File: src/rtl/baccarat_pkg.sv
// Shared encodings for the baccarat deal controller: FSM states, card codes, score limits.
// Pure declarations; no logic, no latency.
package baccarat_pkg;

    typedef enum logic [2:0] {
        S_P1,
        S_D1,
        S_P2,
        S_D2,
        S_THIRD,
        S_BANKER,
        S_DONE
    } deal_state_t;

    localparam logic [3:0] CARD_BLANK  = 4'd0;
    localparam logic [3:0] CARD_ACE    = 4'd1;
    localparam logic [3:0] CARD_TEN    = 4'd10;
    localparam logic [3:0] CARD_KING   = 4'd13;

    localparam logic [3:0] NATURAL_MIN = 4'd8;
    localparam logic [3:0] SCORE_MAX   = 4'd9;
    localparam logic [3:0] DRAW_MAX    = 4'd5;

    // Tens and face cards count as zero; blank and out-of-range codes do too.
    function automatic logic [3:0] card_value(input logic [3:0] code);
        if (code >= CARD_ACE && code < CARD_TEN)
            return code;
        else
            return 4'd0;
    endfunction

    // Scores above 9 never come from the datapath; they are treated as non-natural.
    function automatic logic is_natural(input logic [3:0] score);
        return (score >= NATURAL_MIN) && (score <= SCORE_MAX);
    endfunction

endpackage

File: src/rtl/baccarat_banker_rule.sv
// Banker third-card tableau: decides whether the dealer draws given its score and the player's third card.
// Purely combinational, zero latency; no flow control.
module baccarat_banker_rule
    import baccarat_pkg::*;
(
    input  logic [3:0] dscore,
    input  logic [3:0] pcard3,
    output logic       draw
);

    logic [3:0] v;

    always_comb begin
        v    = card_value(pcard3);
        draw = 1'b0;
        case (dscore)
            4'd0, 4'd1, 4'd2: draw = 1'b1;
            4'd3:             draw = (v != 4'd8);
            4'd4:             draw = (v >= 4'd2) && (v <= 4'd7);
            4'd5:             draw = (v >= 4'd4) && (v <= 4'd7);
            4'd6:             draw = (v >= 4'd6) && (v <= 4'd7);
            default:          draw = 1'b0;
        endcase
    end

endmodule

File: src/rtl/baccarat_deal_ctrl.sv
// Baccarat deal sequencer: one card per advance strobe, Mealy load pulses, third-card rules, win lights.
// State moves only on advance; optional cards_dealt counter under DEAL_COUNT_EN.
module baccarat_deal_ctrl
    import baccarat_pkg::*;
(
    input  logic       slow_clock,
    input  logic       reset,
    input  logic       advance,
    input  logic [3:0] pscore,
    input  logic [3:0] dscore,
    input  logic [3:0] pcard3,
    output logic       load_pcard1,
    output logic       load_pcard2,
    output logic       load_pcard3,
    output logic       load_dcard1,
    output logic       load_dcard2,
    output logic       load_dcard3,
    output logic       player_win_light,
    output logic       dealer_win_light,
    output logic       hand_done
`ifdef DEAL_COUNT_EN
    ,
    output logic [2:0] cards_dealt
`endif
);

    deal_state_t state;
    deal_state_t nxt;
    logic        step;
    logic        banker_draw;

    // Reset wins over advance, so a colliding strobe issues no load.
    assign step = advance & ~reset;

    baccarat_banker_rule u_banker_rule (
        .dscore (dscore),
        .pcard3 (pcard3),
        .draw   (banker_draw)
    );

    always_comb begin
        load_pcard1 = 1'b0;
        load_pcard2 = 1'b0;
        load_pcard3 = 1'b0;
        load_dcard1 = 1'b0;
        load_dcard2 = 1'b0;
        load_dcard3 = 1'b0;
        nxt         = state;
        if (step) begin
            case (state)
                S_P1: begin
                    load_pcard1 = 1'b1;
                    nxt         = S_D1;
                end
                S_D1: begin
                    load_dcard1 = 1'b1;
                    nxt         = S_P2;
                end
                S_P2: begin
                    load_pcard2 = 1'b1;
                    nxt         = S_D2;
                end
                S_D2: begin
                    load_dcard2 = 1'b1;
                    nxt         = S_THIRD;
                end
                S_THIRD: begin
                    if (is_natural(pscore) || is_natural(dscore)) begin
                        nxt = S_DONE;
                    end else if (pscore <= DRAW_MAX) begin
                        load_pcard3 = 1'b1;
                        nxt         = S_BANKER;
                    end else if (dscore <= DRAW_MAX) begin
                        load_dcard3 = 1'b1;
                        nxt         = S_DONE;
                    end else begin
                        nxt = S_DONE;
                    end
                end
                S_BANKER: begin
                    load_dcard3 = banker_draw;
                    nxt         = S_DONE;
                end
                S_DONE:  nxt = S_DONE;
                default: nxt = S_P1;
            endcase
        end
    end

    always_ff @(posedge slow_clock) begin
        if (reset) begin
            state     <= S_P1;
            hand_done <= 1'b0;
        end else begin
            state     <= nxt;
            hand_done <= (nxt == S_DONE);
        end
    end

    // Lights follow the live scores once the hand is over; a tie lights both.
    assign player_win_light = hand_done && (pscore >= dscore);
    assign dealer_win_light = hand_done && (dscore >= pscore);

`ifdef DEAL_COUNT_EN
    logic any_load;

    assign any_load = load_pcard1 | load_pcard2 | load_pcard3 |
                      load_dcard1 | load_dcard2 | load_dcard3;

    always_ff @(posedge slow_clock) begin
        if (reset)
            cards_dealt <= 3'd0;
        else if (any_load && (cards_dealt != 3'd6))
            cards_dealt <= cards_dealt + 3'd1;
    end
`endif

endmodule

File: config.mk
export PLATFORM = asap7
export DESIGN_NAME = baccarat_deal_ctrl
export DESIGN_NICKNAME = d
export VERILOG_FILES = /design/src/rtl/baccarat_pkg.sv /design/src/rtl/baccarat_banker_rule.sv /design/src/rtl/baccarat_deal_ctrl.sv
export SDC_FILE = /design/constraint.sdc
export NUM_CORES = 1
export LEC_CHECK = 0
export BUFFER_PORTS_ARGS = -buffer_cell BUFx2_ASAP7_75t_R
export CELL_PAD_IN_SITES_DETAIL_PLACEMENT = 0
export CELL_PAD_IN_SITES_GLOBAL_PLACEMENT = 1
export CORE_MARGIN = 1
export CORE_UTILIZATION = 37
export CORNER = WC
export CTS_BUF_LIST = BUFx16f_ASAP7_75t_R
export DETAILED_ROUTE_END_ITERATION = 8
export GPL_TIMING_DRIVEN = 0
export PLACE_DENSITY_LB_ADDON = 0.1
export SYNTH_ARGS = -nofsm -noshare
export SYNTH_HDL_FRONTEND = slang
export SYNTH_SLANG_ARGS = --single-unit
File: constraint.sdc
# times in ps, capacitances in fF
create_clock -name slow_clock -period 950 [get_ports slow_clock]
set_clock_uncertainty 5 [all_clocks]
set_input_delay 95 -clock slow_clock [delete_from_list [all_inputs] [get_ports slow_clock]]
set_output_delay 95 -clock slow_clock [all_outputs]
set_load 5 [all_outputs]
[Word-level counts from Yosys, hierarchy flattened]
Cells that the tools add are included.
Word-level totals
  input port bits: 15
  output and inout bits: 9
  logic and storage cells: 68
  register bits: 4
Cells by class
  equal/unequal tests: 14
  mux-type cells: 23
  reductions and logical operators: 13
  bitwise operators: 2
  magnitude comparators: 14
Operator list (count)
  3-bit one-hot mux with 6 select lines: 1
  1-bit 2-to-1 mux: 16
  3-bit equality test, second input constant: 4
  4-bit by 3-bit equality test with 1-bit output, second input constant: 3
  4-bit by 3-bit <= comparator with 1-bit output, second input constant: 3
  4-bit by 2-bit equality test with 1-bit output, second input constant: 2
  4-bit by 3-bit >= comparator with 1-bit output, second input constant: 2
  4-bit >= comparator: 2
  4-bit >= comparator, second input constant: 2
  4-bit <= comparator, second input constant: 2
  1-bit logical AND: 8
  3-bit by 2-bit equality test with 1-bit output, second input constant: 2
  1-bit one-hot mux with 5 select lines: 1
  4-bit by 1-bit equality test with 1-bit output, second input constant: 1
  4-bit by 1-bit >= comparator with 1-bit output, second input constant: 1
  4-bit by 2-bit >= comparator with 1-bit output, second input constant: 1
  4-bit zero test: 1
  4-bit < comparator, second input constant: 1
  2-bit 2-to-1 mux: 2
  4-bit 2-to-1 mux: 1
  4-bit != test, second input constant: 1
  3-bit by 1-bit equality test with 1-bit output, second input constant: 1
  3-bit zero test: 1
  3-bit 2-to-1 mux: 1
  other kinds (6): 6

[Depth between registers and ports, before layout]
  word-level depth: 8
  mapped depth: 6
  gate-level depth less buffers: 4

[Modules after synthesis]
From an unflattened synthesis, not the netlist that was laid out.
Unflattened totals
  cell total of the unflattened synthesis: 67
  area, all modules: 7.246 µm²
Modules (own cells, without submodules)
  baccarat_deal_ctrl: sequential area each 1.166 µm², area an instance 6.444 µm², cells an instance 58, times used 1
  baccarat_banker_rule: sequential area each 0.000 µm², area an instance 0.802 µm², cells an instance 9, times used 1

[Least setup slack after synthesis]
OpenSTA, ideal clock, no wires.
  kind: input port to output port
  from: in dscore[0]
  to: out load_dcard3
  slack: 540.4 ps
  cell stages on the path: 5
  path buffers: 1
  required time: 850.0 ps
  arrival: 309.6 ps
  cells stage by stage: INVx2 -> OR5x1 -> AO33x2 -> OA211x2 -> BUFx6f
On the way
  longest elaborated chain between the ends: 6
  elaborated cells between the ends (all ways): 19
  classes of those cells: order compare: 3; eq/ne: 6; mux: 6; reduce/logical: 4
RTL lines
  from (decl): RTL line baccarat_deal_ctrl.sv:10  | input logic [3:0] dscore,
  4-bit by 3-bit <= comparator with 1-bit output (tied with other cells): RTL line baccarat_deal_ctrl.sv:73  | end else if (dscore <= DRAW_MAX) begin
  1-bit 2-to-1 mux / 1-bit logical AND (equally long branches): RTL line baccarat_deal_ctrl.sv:73, baccarat_pkg.sv:34
  1-bit 2-to-1 mux / 1-bit logical OR (equally long branches): RTL line baccarat_deal_ctrl.sv:70, baccarat_deal_ctrl.sv:68
  1-bit 2-to-1 mux: RTL line baccarat_deal_ctrl.sv:68  | if (is_natural(pscore) || is_natural(dscore)) begin
  1-bit one-hot mux with 2 select lines (*): RTL line baccarat_deal_ctrl.sv:50  | case (state)
  1-bit 2-to-1 mux (*): RTL line baccarat_deal_ctrl.sv:49  | if (step) begin
  to (decl): RTL line baccarat_deal_ctrl.sv:17  | output logic load_dcard3,
Every way passes the cells marked *; elsewhere a longest branch is shown, timed or not.

[Worst setup path after layout]
  from: reg state[2]
  to: out load_dcard3
On the way
  longest elaborated chain between the ends: 3
  elaborated cells between the ends (all ways): 4
  classes of those cells: eq/ne: 2; mux: 2
RTL lines
  from (decl): RTL line baccarat_deal_ctrl.sv:27  | deal_state_t state;
  from (signal assigned): RTL line baccarat_deal_ctrl.sv:95  | state <= nxt;
  3-bit equality test: RTL line baccarat_deal_ctrl.sv:50
  1-bit one-hot mux with 2 select lines (*): RTL line baccarat_deal_ctrl.sv:50
  1-bit 2-to-1 mux (*): RTL line baccarat_deal_ctrl.sv:49
Marks and branches as above.

==> metrics <==
Tot GR Track Use 4.919%; worst-skew pair later-pin latency 46 ps; min-delay src reset; cts hold-fix bufs 0; die area 41.00 um2; fraction of final layout cells sized beyond drive strength 1 55.43%; post-synthesis instance area 7.173 um2; Yosys warning total 1; instance count of the mapped netlist 66; Slew headroom 80.50%; number of unique standard cell types used by synthesis 27; # clock sinks 4; post-synthesis sequential area ratio 16.26%; number of remaining DRC errors 0; total global routing overflow 0; footprint of the flip-flops and latches 1.166 um2; count of pins over their slew limit 0; # placed instances 121; final hold violation count 0; postcts setup bufs 0; clock network power share 66.7%; Max Cap Violations 0; WL per Instance 1.194 um; H-tree level count 1; first-pass detailed-route iteration total 2; Die Y-Extent 6.403 um; number of fill cells 126; number of synthesized register bits 4; number of global-route vias before repair 688; Psw 0.005693 mW; total negative slack for setup checks 0 ps; minimum clock period after layout 488.5 ps; portion of total power attributed to combinational logic 18.8%; core region area 18.90 um2; DR vias/cell 5.532; critical path data arrival time 388 ps; per-instance average area after synthesis 0.1087 um2; cell taking the most area after synthesis DFFHQNx1_ASAP7_75t_R; total internal power 0.02386 mW; diodes inserted 0; endpoint of the worst register-to-register path state[1]$_SDFF_PP0_; measured slew at the worst slew-check pin 62.41 ps; cell count of the worst hold path 3; commonest cells in the synthesized netlist INVx1_ASAP7_75t_R, AND3x1_ASAP7_75t_R, AO21x1_ASAP7_75t_R; NumNets Final 109; power per cell area 2763 mW/mm2; ranking of synthesized cells by area DFFHQNx1_ASAP7_75t_R, AND3x1_ASAP7_75t_R, AO21x1_ASAP7_75t_R, MAJx2_ASAP7_75t_R, AOI21x1_ASAP7_75t_R; Gates resized, CTS repair 0; sink of the worst hold path hand_done$_SDFF_PP0_; footprint of the multi-input gates 4.943 um2; outcome finished clean; sequential fraction of design power 14.5%; Critical Path Start state[2]$_SDFF_PP0_; Critical Path Sink Type output pin; antenna-violating nets left 0; I/O pin total 24; worst-path maximum fanout 9; class of the most critical setup path reg -> out; number of buffers between clock root and the deepest sink 2; highest ir drop seen on vdd 1.638 mV; Die Wd 6.403 um; type of the tightest min-delay check in -> reg; net count of the mapped netlist 81; root buffer cell BUFx16f_ASAP7_75t_R; Total Wirelength 148 um; Initial Util 37.96%; total number of vias 686; unrepaired setup endpoints after global routing no; Setup Viol. Count Final 0; top-count cell post-synth INVx1_ASAP7_75t_R; clock-pin transition on the worst setup and hold timing paths 9 ps; global placement routability congestion 0.4734; top-area cell type share of the netlist area 16.26%; global-route wire length before repair 265 um; area grow syn2layout 49.80%; proportion of total power due to net switching 19.17%; quantity of I/O buffers inserted on ports 23; final HPWL from detailed placement 122.6 um; required arrival time at the worst endpoint 850 ps; post-route clock period utilization 51.42%; clock buffer count from CTS 3; detailed router's first-iteration violation count 13; kind of launch point of the worst setup path flop; final core area utilization 56.87%; setup slack on the worst flop-to-flop path 683 ps; number of cells traversed by the worst register-to-register path 4; prevailing post-synth register cell DFFHQNx1_ASAP7_75t_R; share of flip-flops with an asynchronous set or reset 0%; Static Leakage 143.2 nW; non-filler cells in the finished layout 124; TritonCTS clock tree built; Peak Freq 2047 MHz; Placement Rows 16; beginning of the worst register-to-register path state[1]$_SDFF_PP0_; pin count of the biggest net entering global routing 11
==> power groups by stage <==
stage | Clock, mW | Combinational [mW] | Sequential [mW]
floorplan | 0 | 0.00381 | 0.00438
global placement | 0 | 0.00555 | 0.00439
detailed placement | 0 | 0.00558 | 0.00439
CTS | 0.0199 | 0.00559 | 0.00432
global route | 0.0203 | 0.00589 | 0.00432
finish | 0.0198 | 0.00557 | 0.00432
==> how the worst max path moves through the flow <==
| stage | to |
|---|---|
| after floorplan | load_dcard3 |
| after global placement | load_dcard3 |
| after detailed placement | load_dcard3 |
| after CTS | load_dcard3 |
| after global routing | load_dcard3 |
| final | load_dcard3 |
==> worst max-delay path, stage by stage, from the launching register on <==
cell and delay [ps]:
DFFHQNx1_ASAP7_75t_R 72, BUFx3_ASAP7_75t_R 42, INVx2_ASAP7_75t_R 18, AND3x1_ASAP7_75t_R 28
AO33x2_ASAP7_75t_R 62, OA211x2_ASAP7_75t_R 52, BUFx6f_ASAP7_75t_R 27, BUFx2_ASAP7_75t_R 40
==> registers in the layout, indices dropped and copies added, names as in the netlist <==
register,cells
state,3
hand_done,1
==> cell usage in the layout (no fill, tap or decap) <==
| cell type | netlist | final |
|---|---|---|
| AND2x2_ASAP7_75t_R | 1 | 1 |
| BUFx16f_ASAP7_75t_R | 0 | 3 |
| NOR2x1_ASAP7_75t_R | 1 | 1 |
| AOI21x1_ASAP7_75t_R | 3 | 3 |
| AO221x2_ASAP7_75t_R | 1 | 1 |
| OA21x2_ASAP7_75t_R | 2 | 2 |
| INVx2_ASAP7_75t_R | 3 | 3 |
| BUFx2_ASAP7_75t_R | 2 | 25 |
| OR4x1_ASAP7_75t_R | 1 | 1 |
| AO31x2_ASAP7_75t_R | 1 | 1 |
| XNOR2x2_ASAP7_75t_R | 2 | 2 |
| DFFHQNx1_ASAP7_75t_R | 4 | 4 |
| OA211x2_ASAP7_75t_R | 2 | 2 |
| MAJx2_ASAP7_75t_R | 3 | 3 |
| BUFx6f_ASAP7_75t_R | 1 | 1 |
| OR3x1_ASAP7_75t_R | 3 | 3 |
| AO33x2_ASAP7_75t_R | 1 | 1 |
| AND3x1_ASAP7_75t_R | 7 | 7 |
| NAND2x1_ASAP7_75t_R | 2 | 2 |
| AND4x1_ASAP7_75t_R | 3 | 3 |
| BUFx3_ASAP7_75t_R | 2 | 2 |
| OAI22x1_ASAP7_75t_R | 1 | 1 |
| OR5x1_ASAP7_75t_R | 1 | 1 |
| INVx1_ASAP7_75t_R | 8 | 8 |
| OA31x2_ASAP7_75t_R | 1 | 1 |
| AO21x1_ASAP7_75t_R | 7 | 7 |
| OR2x2_ASAP7_75t_R | 2 | 2 |
| INVx3_ASAP7_75t_R | 1 | 1 |
==> metal layers <==
layer,share of wire (%),wire length (um),global-route usage [%]
M2,42,62,10.92
M6,0,0,0
M7,0,0,0
M4,6.8,10,1.224
M5,9.5,14,3.975
M3,42,62,8.256
==> kinds of logic after synthesis <==
group,count (synthesis),share of synthesized area (%)
buf+inv,17,14.84
flops,4,16.26
xor+xnor,2,4.472
simple gates,21,26.83
compound gates,19,32.11
fa+ha+maj,3,5.488
==> metrics by stage <==
| step | instance area, um2 | setup slack [ps] | hold slack [ps] | power, mW |
|---|---|---|---|---|
| 5_1_grt | 10.75 | 451.2 | 90.17 | 0.03054 |
| 3_3_place_gp | 9.783 | 467.9 | 109.9 | 0.009938 |
| 3_5_place_dp | 9.783 | 467.3 | 110.1 | 0.009969 |
| 2_1_floorplan | 7.173 | 540.4 | 104.2 | 0.008194 |
| 6_report | 10.75 | 461.5 | 90.01 | 0.02969 |
| 4_1_cts | 10.75 | 462.7 | 89.98 | 0.02986 |
==> layout make-up <==
class | count | share of cell area (%)
plain buffers | 5 | 4.342
clock buffers | 3 | 8.955
inverters | 12 | 5.563
multi-input cells | 45 | 46.00
flip-flops and latches | 4 | 10.85
well taps | 32 | 8.684
repair buffers | 23 | 15.60
(Power assumes the default switching activity.)
